===== config.mk =====
export PLATFORM = asap7
export DESIGN_NAME = or_fault_tester_flat
export DESIGN_NICKNAME = d
export VERILOG_FILES = /design/src/rtl/or_fault_tester_if.sv /design/src/rtl/or_fault_tester.sv /design/src/flat_wrapper.sv
export SDC_FILE = /design/constraint.sdc
export NUM_CORES = 1
export LEC_CHECK = 0
export BUFFER_PORTS_ARGS = -buffer_cell BUFx2_ASAP7_75t_R
export CAP_MARGIN = 10
export CORE_MARGIN = 0.5
export CORE_UTILIZATION = 50
export CORNER = BC
export CTS_BUF_LIST = BUFx4_ASAP7_75t_R BUFx8_ASAP7_75t_R BUFx16f_ASAP7_75t_R
export DETAILED_ROUTE_END_ITERATION = 8
export PLACE_DENSITY = 0.69
export SLEW_MARGIN = 20
export SYNTH_ARGS = -nofsm -noshare
export SYNTH_HDL_FRONTEND = slang
export SYNTH_SLANG_ARGS = --single-unit

===== constraint.sdc =====
# times in ps, capacitances in fF
create_clock -name clk -period 190 [get_ports clk]
set_input_delay 0 -clock clk [delete_from_list [all_inputs] [get_ports clk]]
set_output_delay 0 -clock clk [all_outputs]
set_load 2 [all_outputs]

===== src/rtl/or_fault_tester_if.sv =====
// Bus between the OR-gate self-test controller and the fault-injection harness.
// The master side is the tester; the slave side is the harness/display logic.
interface or_fault_tester_if #(
    parameter int N = 4
);
    logic                       start;
    logic                       Z;
    logic [N-1:0]               A;
    logic                       busy;
    logic                       done;
    logic [N-1:0]               sa0_in;
    logic                       sa1_any;
    logic                       z_sa0;
    logic                       fault_detected;
    logic [$clog2(N+3)-1:0]     mismatch_count;

    modport master (
        input  start,
        input  Z,
        output A,
        output busy,
        output done,
        output sa0_in,
        output sa1_any,
        output z_sa0,
        output fault_detected,
        output mismatch_count
    );

    modport slave (
        output start,
        output Z,
        input  A,
        input  busy,
        input  done,
        input  sa0_in,
        input  sa1_any,
        input  z_sa0,
        input  fault_detected,
        input  mismatch_count
    );
endinterface


===== src/rtl/or_fault_tester.sv =====
// Self-test controller for an N-input OR gate. Applies all-zeros, a walking
// one and all-ones, samples Z after SETTLE extra cycles per pattern and
// decodes the per-pattern failures into a stuck-at diagnosis.
module or_fault_tester #(
    parameter int N      = 4,
    parameter int SETTLE = 2
) (
    input  logic               clk,
    input  logic               rst_n,
    or_fault_tester_if.master  bus
);
    localparam int PW = $clog2(N + 2);
    localparam int CW = $clog2(N + 3);
    localparam logic [PW-1:0] LAST_P = PW'(N + 1);

    // NEXT never sits in the state register: its bookkeeping (advance the
    // pattern, clear the wait counter) happens on the sampling edge itself.
    typedef enum logic [1:0] {
        IDLE  = 2'd0,
        APPLY = 2'd1,
        NEXT  = 2'd2,
        DONE  = 2'd3
    } state_t;

    state_t          state_r, state_n;
    logic [PW-1:0]   p_r, p_n;
    logic [3:0]      w_r, w_n;
    logic [N+1:0]    fail_r, fail_n;
    logic [CW-1:0]   cnt_r, cnt_n;
    logic [N-1:0]    a_r, a_n;
    logic            busy_r, busy_n;
    logic            done_r, done_n;
    logic [N-1:0]    sa0_r, sa0_n;
    logic            sa1_r, sa1_n;
    logic            zsa0_r, zsa0_n;
    logic            fd_r, fd_n;
    logic            mismatch_s;

    // Stimulus for pattern index p: 0 -> all zeros, 1..N -> walking one, N+1 -> all ones.
    function automatic logic [N-1:0] pattern_f(input logic [PW-1:0] p);
        logic [N-1:0] one_v;
        one_v = {{(N-1){1'b0}}, 1'b1};
        if (p == {PW{1'b0}}) begin
            pattern_f = {N{1'b0}};
        end else if (p <= PW'(N)) begin
            pattern_f = one_v << (p - PW'(1));
        end else begin
            pattern_f = {N{1'b1}};
        end
    endfunction

    // Ideal Z is 0 only for the all-zeros pattern.
    assign mismatch_s = bus.Z ^ (p_r != {PW{1'b0}});

    // Next-state and next-output logic for the test sequencer.
    always_comb begin
        state_n = state_r;
        p_n     = p_r;
        w_n     = w_r;
        fail_n  = fail_r;
        cnt_n   = cnt_r;
        a_n     = a_r;
        busy_n  = busy_r;
        done_n  = 1'b0;
        sa0_n   = sa0_r;
        sa1_n   = sa1_r;
        zsa0_n  = zsa0_r;
        fd_n    = fd_r;
        case (state_r)
            IDLE: begin
                if (bus.start) begin
                    state_n = APPLY;
                    p_n     = {PW{1'b0}};
                    w_n     = 4'd0;
                    fail_n  = {(N+2){1'b0}};
                    cnt_n   = {CW{1'b0}};
                    a_n     = pattern_f({PW{1'b0}});
                    busy_n  = 1'b1;
                    sa0_n   = {N{1'b0}};
                    sa1_n   = 1'b0;
                    zsa0_n  = 1'b0;
                    fd_n    = 1'b0;
                end else begin
                    state_n = IDLE;
                end
            end
            APPLY: begin
                if (w_r == 4'(SETTLE)) begin
                    if (mismatch_s) begin
                        fail_n[p_r] = 1'b1;
                        cnt_n       = cnt_r + CW'(1);
                    end else begin
                        fail_n = fail_r;
                    end
                    w_n = 4'd0;
                    if (p_r == LAST_P) begin
                        state_n = DONE;
                        a_n     = {N{1'b0}};
                        busy_n  = 1'b0;
                        done_n  = 1'b1;
                        sa1_n   = fail_n[0];
                        zsa0_n  = fail_n[N+1];
                        sa0_n   = fail_n[N:1] & ~{N{fail_n[N+1]}};
                        fd_n    = fail_n[0] | fail_n[N+1] | (|(fail_n[N:1] & ~{N{fail_n[N+1]}}));
                    end else begin
                        state_n = APPLY;
                        p_n     = p_r + PW'(1);
                        a_n     = pattern_f(p_r + PW'(1));
                    end
                end else begin
                    w_n = w_r + 4'd1;
                end
            end
            DONE: begin
                state_n = IDLE;
            end
            NEXT: begin
                state_n = IDLE;
                busy_n  = 1'b0;
                a_n     = {N{1'b0}};
            end
            default: begin
                state_n = IDLE;
                busy_n  = 1'b0;
                a_n     = {N{1'b0}};
            end
        endcase
    end

    // State and output registers, cleared asynchronously by reset.
    always_ff @(posedge clk or negedge rst_n) begin
        if (!rst_n) begin
            state_r <= IDLE;
            p_r     <= {PW{1'b0}};
            w_r     <= 4'd0;
            fail_r  <= {(N+2){1'b0}};
            cnt_r   <= {CW{1'b0}};
            a_r     <= {N{1'b0}};
            busy_r  <= 1'b0;
            done_r  <= 1'b0;
            sa0_r   <= {N{1'b0}};
            sa1_r   <= 1'b0;
            zsa0_r  <= 1'b0;
            fd_r    <= 1'b0;
        end else begin
            state_r <= state_n;
            p_r     <= p_n;
            w_r     <= w_n;
            fail_r  <= fail_n;
            cnt_r   <= cnt_n;
            a_r     <= a_n;
            busy_r  <= busy_n;
            done_r  <= done_n;
            sa0_r   <= sa0_n;
            sa1_r   <= sa1_n;
            zsa0_r  <= zsa0_n;
            fd_r    <= fd_n;
        end
    end

    assign bus.A              = a_r;
    assign bus.busy           = busy_r;
    assign bus.done           = done_r;
    assign bus.sa0_in         = sa0_r;
    assign bus.sa1_any        = sa1_r;
    assign bus.z_sa0          = zsa0_r;
    assign bus.fault_detected = fd_r;
    assign bus.mismatch_count = cnt_r;
endmodule


===== src/flat_wrapper.sv =====
// flat-port wrapper written by rule: the top's interface ports become plain ports
module or_fault_tester_flat 
#(
    parameter int N      = 4,
    parameter int SETTLE = 2
)
  (clk, rst_n, bus_start, bus_Z, bus_A, bus_busy, bus_done, bus_sa0_in, bus_sa1_any, bus_z_sa0, bus_fault_detected, bus_mismatch_count);
  or_fault_tester_if #(.N(N)) bus_i ();
  input  logic clk;
  input  logic rst_n;
  input wire logic [$bits(bus_i.start)-1:0] bus_start;
  input wire logic [$bits(bus_i.Z)-1:0] bus_Z;
  output wire logic [$bits(bus_i.A)-1:0] bus_A;
  output wire logic [$bits(bus_i.busy)-1:0] bus_busy;
  output wire logic [$bits(bus_i.done)-1:0] bus_done;
  output wire logic [$bits(bus_i.sa0_in)-1:0] bus_sa0_in;
  output wire logic [$bits(bus_i.sa1_any)-1:0] bus_sa1_any;
  output wire logic [$bits(bus_i.z_sa0)-1:0] bus_z_sa0;
  output wire logic [$bits(bus_i.fault_detected)-1:0] bus_fault_detected;
  output wire logic [$bits(bus_i.mismatch_count)-1:0] bus_mismatch_count;
  assign bus_i.start = bus_start;
  assign bus_i.Z = bus_Z;
  assign bus_A = bus_i.A;
  assign bus_busy = bus_i.busy;
  assign bus_done = bus_i.done;
  assign bus_sa0_in = bus_i.sa0_in;
  assign bus_sa1_any = bus_i.sa1_any;
  assign bus_z_sa0 = bus_i.z_sa0;
  assign bus_fault_detected = bus_i.fault_detected;
  assign bus_mismatch_count = bus_i.mismatch_count;
  or_fault_tester #(.N(N), .SETTLE(SETTLE)) u_core (.clk(clk), .rst_n(rst_n), .bus(bus_i));
endmodule

==> results of run 1 <==
==> worst reg2reg max path, delay by kind of cell (launching register included) <==
family | cells | stage delay (ps)
and+or+nand+nor | 2 | 35
AOI/OAI and AO/OA | 2 | 43
DFF | 1 | 51
buffers and inverters | 2 | 40
==> through the flow <==
step / setup slack, ps / util [%] / instance area (µm²)
after detailed placement: 11.0 / 58.9 / 29.0
final: 6.37 / 60.9 / 30.0
after CTS: 9.00 / 60.9 / 30.0
after floorplan: 3.78 / - / 26.4
after global routing: 1.84 / 60.9 / 30.0
after global placement: 13.3 / 58.9 / 29.0
==> routing by layer <==
metal	track usage, %	part of all wire (%)	wire, µm
M7	0	0	0
M6	0	0	0
M5	2.98	3.2	14
M4	2.84	9.9	43
M3	17.1	50	217
M2	20.5	37	160
==> cell type report <==
cell class	count	area (µm²)	share of cell area, %
flip-flops and latches	31	11.8	39.2
multi-input cells	101	10.5	35.1
repair buffers	36	2.86	9.53
well taps	52	1.52	5.06
inverters	29	1.36	4.52
tie cells	31	1.36	4.52
clock buffers	6	0.612	2.04
==> timing repair <==
item | in CTS | in global routing
hold buffers | 5 | 0
hold endpoints to repair | 33 | 0
setup endpoints to repair | 0 | 0
==> registers in the layout, summed over array words and instances (netlist names) <==
register                   count
u_core.bus.fault_detected      1
u_core.p_r                     3
u_core.w_r                     4
u_core.bus.A                   4
u_core.bus.z_sa0               1
u_core.bus.sa1_any             1
u_core.bus.done                1
u_core.fail_r                  6
u_core.bus.mismatch_count      3
u_core.bus.sa0_in              4
u_core.bus.busy                1
u_core.state_r                 2
==> logic make-up after synthesis <==
logic type	Yosys count	synth area share [%]
and+or+nand+nor	57	21.9
AOI/OAI and AO/OA	43	19.6
buffers and inverters	39	10.8
DFF	31	46.9
xor gates and xnor gates	1	0.640
other	1	0.175
==> cell usage after synthesis <==
library cell and count:
AND5x1 6, AO21x1 14, OA31x2 1, AOI21x1 4, AND3x1 9, NOR2x1 4
OR5x1 1, AND4x1 3, OR3x2 1, AO32x2 1, XNOR2x2 1, OR2x2 3
NAND2x2 1, BUFx5 1, INVx4 1, INVx1 25, AO32x1 1, BUFx2 1
BUFx3 2, OR3x1 7, OA211x2 3, OR4x1 4, OA21x2 4, TIEHIx1 1
BUFx12f 1, AOI211x1 1, NAND2x1 10, DFFASRHQNx1 31, INVx2 3, OAI22x1 7
AND2x2 6, OAI21x1 5, AND2x4 2, AO21x2 2, BUFx6f 5
==> path summary, 6_finish.rpt <==
path | to | slack, ps | depth (start not counted)
max in group asynchronous | u_core.state_r[1]$_DFFE_PN0P_ | 171 | 3
worst min register to register | u_core.fail_r[3]$_DFFE_PN0P_ | 39 | 1
min in group clk | u_core.fail_r[2]$_DFFE_PN0P_ | 3 | 4
worst min-delay path | u_core.fail_r[5]$_DFFE_PN0P_ | 0.09 | 3
worst max register to register | u_core.bus.sa0_in[1]$_DFFE_PN0P_ | 6 | 6
worst max-delay path | u_core.bus.sa0_in[1]$_DFFE_PN0P_ | 6 | 6
==> power by group through the flow <==
stage          clock network (W)  logic (W)  registers (W)
2_1_floorplan                  0   0.000523       0.000434
3_3_place_gp                   0   0.000623       0.000437
3_5_place_dp                   0   0.000629       0.000440
4_1_cts                 0.000153   0.000637       0.000434
5_1_grt                 0.000160   0.000664       0.000439
6_report                0.000151   0.000637       0.000434
==> impl_metrics.yaml, run 1 <==
clock_network:
  cts.clk_slew.worst_paths_ps: 14
  postCtsSetupBuffers: 0
  number_of_buffers_created_by_cts: 5
  buffer_type_at_the_clock_tree_root: "BUFx4"
  cts_tree: "built"
  tritoncts_num_sinks: 31
  cts.repair.resized: 0
  cts_htree_levels: 2
  clkLatencyLatePin_ps: 40
  clk_path_buf_depth: 2
floorplan:
  floorplan.die.height_um: 8.08
  floorplan.io_pins: 20
  cell_row_count: 26
  die_width_um: 8.08
  die_area_um2: 65.2
  initial_core_util_pct: 50.8
  coreArea_um2: 49.3
grt:
  grt_max_degree: 32
  global_route.overflow_total: 0
  globalRouteTotalUtil_pct: 8.84
  wire_length_of_the_first_global_routing_pass_um: 730
  grt_pass1_vias: 1684
power_and_ir_drop:
  total_switching_power_w: 0.000485
  total_leakage_power_nw: 14.7
  pwr_density_cell_mw_per_mm2: 40700
  p_sw_share_pct: 39.7
  p_int_w: 0.000737
  clock_power_share_pct: 12.3
  maximum_ir_drop_on_the_vdd_rail_mv: 6.30
  power.sequential.fraction_pct: 35.5
  overall_power_w: 0.00122
  comb_power_share_pct: 52.1
synthesis:
  synthDominantCellAreaShare_pct: 46.9
  synth.lib_cells_used.distinct: 35
  synth-warning-count: 1
  synth_cells: 172
  netlist.top_cell.by_area: "DFFASRHQNx1"
  synthesis.area_um2: 25.0
  postSynthAreaPerCell_um2: 0.146
  seq_area_frac_synth_pct: 46.9
  synth_top_cells_by_area: "DFFASRHQNx1 (47%), AO21x1 (4.9%), INVx1 (4.4%), OAI22x1 (4.1%), NAND2x1 (3.5%)"
  yosys_register_bits: 31
setup_path:
  r2r-start: "u_core.state_r[0]$_DFFE_PN0P_"
  cp_data_required_time_ps: 215
  critical_path_buf_inv_count: 2
  worst-path-max-fanout: 13
  critical_path.cell_chain: "INVx4, NAND2x2, OA21x2, BUFx3, AND2x4, OAI22x1"
  critPathMaxStageDelay_ps: 51
  startpoint: "u_core.state_r[0]$_DFFE_PN0P_"
  criticalPathCategory: "reg -> reg"
  start_kind: "register"
  timing.critical_path.max_delay_family: "flip-flops"
  cpMaxStageDelayCell: "DFFASRHQNx1"
  critPathArrivalTime_ps: 208
  timing.critical_path.to_type: "register"
timing:
  timing.fmax_mhz: 5450
  period_utilisation_layout_pct: 96.6
  slew_headroom_pct: 68.7
  tightestPinTransition_ps: 100
  skew_ps: 2.17
  hold_viol: 0
  whs_ps: 0.0906
  setup_tns_ps: 0
  final.min_clock_period_ps: 184
  grt_setup_unrepaired: "no"
  final-setup-viol-count: 0
  final_max_slew_viol_count: 0
drt:
  routed-via-count: 1747
  drt.antenna.violating_nets: 0
  totalWireLength_um: 435
  wl_per_cell_um: 1.52
  post-route-drc-count: 0
  initialDrtViolationCount: 23
  drt-vias-per-instance: 6.11
  drt-pass1-iter-count: 3
hold_path:
  min_path_type: "in -> async"
layout:
  finish.cell_count_without_fillers: 286
  most-common-layout-cells: "DFFASRHQNx1 (31), TIEHIx1 (31), INVx1 (25)"
  final_layout_size_suffix_gt1_share_pct: 30.3
  finalNetCount: 239
  flow.area_growth_from_synthesis_pct: 19.7
  insertedDiodeCount: 0
  fillerInstances: 283
flow_run:
  drv_cap: 0
outcome:
  run_status: "finished clean"
placement:
  io_buffers: 19
  finalWeightedCongestion: 0.530
  dp.cells: 275
  dpl.hpwl_um: 333
Note: power is estimated with default switching activity, not from simulation.
==> run 2: changes to the inputs <==
--- a/config.mk
+++ b/config.mk
@@ -12,7 +12,9 @@
 export CORNER = BC
 export CTS_BUF_LIST = BUFx4_ASAP7_75t_R BUFx8_ASAP7_75t_R BUFx16f_ASAP7_75t_R
 export DETAILED_ROUTE_END_ITERATION = 8
+export GPL_TIMING_DRIVEN = 0
 export PLACE_DENSITY = 0.69
+export REMOVE_ABC_BUFFERS = 1
 export SLEW_MARGIN = 20
 export SYNTH_ARGS = -nofsm -noshare
 export SYNTH_HDL_FRONTEND = slang
==> run 2 against run 1 <==
  * Global-route usage shrank 0.12 points
  * Wire length grew 0.46%
  * First-iteration DRC count is 8.7% higher
  * Clock-buffer cell count unchanged
  * Design area increased by 4.2%
  * Register-to-register slack lost 3 ps
  * Largest cell class unchanged
  * Critical path depth unchanged
  * Sequential power grew 1%
  * Fmax down 1.5%
==> impl_metrics.yaml, run 2 (synthesis results as in run 1) <==
timing:
  slew_headroom_pct: 69.3
  final-setup-viol-count: 0
  timing.fmax_mhz: 5370
  final.setup.worst_slack_ps: 3.64
  period_utilisation_layout_pct: 98.1
  final.min_clock_period_ps: 186
  tightestPinTransition_ps: 98.2
  grt_setup_unrepaired: "no"
  final_max_slew_viol_count: 0
  skew_ps: 2.32
  hold_viol: 0
layout:
  fillerInstances: 263
  most-common-layout-cells: "DFFASRHQNx1 (31), TIEHIx1 (31), INVx1 (25), BUFx2 (25), BUFx3 (21)"
  insertedDiodeCount: 0
  largest_reg_flops: 6
  flow.area_growth_from_synthesis_pct: 24.7
  finish.cell_count_without_fillers: 299
  final_layout_size_suffix_gt1_share_pct: 34.4
  top_register: "u_core.fail_r"
  finish.utilization_pct: 63.4
  finalNetCount: 252
placement:
  dp.cells: 263
  dpl.hpwl_um: 298
  finalWeightedCongestion: 0.503
  detailedPlace.worstSlack_ps: -23.7
  io_buffers: 19
drt:
  wl_per_cell_um: 1.46
  m3WireLength_um: 222
  drt-m2-wl_um: 163
  drt-pass1-iter-count: 2
  routed-via-count: 1806
  drt.antenna.violating_nets: 0
  initialDrtViolationCount: 25
  totalWireLength_um: 437
  post-route-drc-count: 0
  drt-vias-per-instance: 6.04
  m4_length_um: 40
setup_path:
  critPathArrivalTime_ps: 212
  criticalPathCategory: "reg -> reg"
  start_kind: "register"
  timing.critical_path.to_type: "register"
  worst-path-max-fanout: 7
  cp_data_required_time_ps: 216
floorplan:
  coreArea_um2: 49.3
  cell_row_count: 26
  floorplan.io_pins: 20
  initial_core_util_pct: 50.8
  die_area_um2: 65.2
  floorplan.die.height_um: 8.08
  die_width_um: 8.08
grt:
  wire_length_of_the_first_global_routing_pass_um: 719
  grt_max_degree: 32
  global_route.overflow_total: 0
  grt_pass1_vias: 1660
  globalRouteTotalUtil_pct: 8.73
clock_network:
  cts.clk_slew.worst_paths_ps: 14
  tritoncts_num_sinks: 31
  cts_htree_levels: 2
  cts_tree: "built"
  clkLatencyLatePin_ps: 40
  number_of_buffers_created_by_cts: 5
  clk_path_buf_depth: 2
  buffer_type_at_the_clock_tree_root: "BUFx4"
power_and_ir_drop:
  total_leakage_power_nw: 16.0
  pwr_density_cell_mw_per_mm2: 40800
  maximum_ir_drop_on_the_vdd_rail_mv: 6.88
  overall_power_w: 0.00127
hold_path:
  min_path_type: "in -> reg"
outcome:
  run_status: "finished clean"
flow_run:
  drv_cap: 0
-- run 2: changes by cell type in the layout (fill, tap and decap cells not counted), sizes merged --
cell	change
BUF	+13
-- run 2: critical path, cell delays in order (launching register included) --
cell	delay, ps
DFFASRHQNx1	50
INVx4	12
OA21x2	27
OA21x2	24
BUFx3	18
OA211x2	28
AOI21x1	10
-- run 2: routing by layer --
layer	vias to the layer above	part of all wire, %	track usage [%]
M3	113	51	17.5
M5	0	2.3	2.71
M4	18	9.2	2.90
M2	970	37	19.6
M7	-	0	0
M6	0	0	0
M1	705	-	-
-- run 2: timing repair --
item / CTS / global route
gates resized for setup: 1 / 0
hold buffers: 6 / 0
pin swaps: 2 / 2
setup buffers: 17 / 7
endpoints found under the setup margin: 16 / 6
endpoints found under the hold margin: 34 / 0
-- run 2: report_power, final --
| group | switching, W | internal, W | total [W] |
|---|---|---|---|
| Clock | 0.0000741 | 0.0000753 | 0.000149 |
| Combinational | 0.000345 | 0.000339 | 0.000685 |
| Sequential | 0.0000750 | 0.000364 | 0.000439 |
-- run 2: stage by stage --
stage	hold slack [ps]	TNS [ps]	area, µm²
2_1_floorplan	-16.9	-18.8	25.0
3_3_place_gp	18.4	-115	27.9
3_5_place_dp	18.8	-120	27.9
4_1_cts	1.65	-2.67	30.6
5_1_grt	2.78	0	31.2
6_report	2.51	0	31.2
-- run 2: final timing paths --
kind	endpoint	slack, ps	depth (start not counted)	from
worst max-delay path	u_core.bus.sa0_in[0]$_DFFE_PN0P_	4	6	u_core.state_r[0]$_DFFE_PN0P_
worst min-delay path	u_core.fail_r[2]$_DFFE_PN0P_	3	4	bus_Z
worst max register to register	u_core.bus.sa0_in[0]$_DFFE_PN0P_	4	6	u_core.state_r[0]$_DFFE_PN0P_
worst min register to register	u_core.fail_r[3]$_DFFE_PN0P_	38	1	u_core.fail_r[3]$_DFFE_PN0P_
max in group asynchronous	u_core.bus.A[0]$_DFFE_PN0P_	159	4	rst_n
min in group asynchronous	u_core.bus.sa1_any$_DFFE_PN0P_	10	4	rst_n
-- run 2: layout make-up --
cell class,instances,area [µm²],area share [%]
clock buffer,6,0.612,1.96
sequential,31,11.8,37.6
tie,31,1.36,4.34
timing repair buffer,49,4.10,13.1
tap,52,1.52,4.85
inverter,29,1.36,4.34
multi-input combinational,101,10.6,33.8
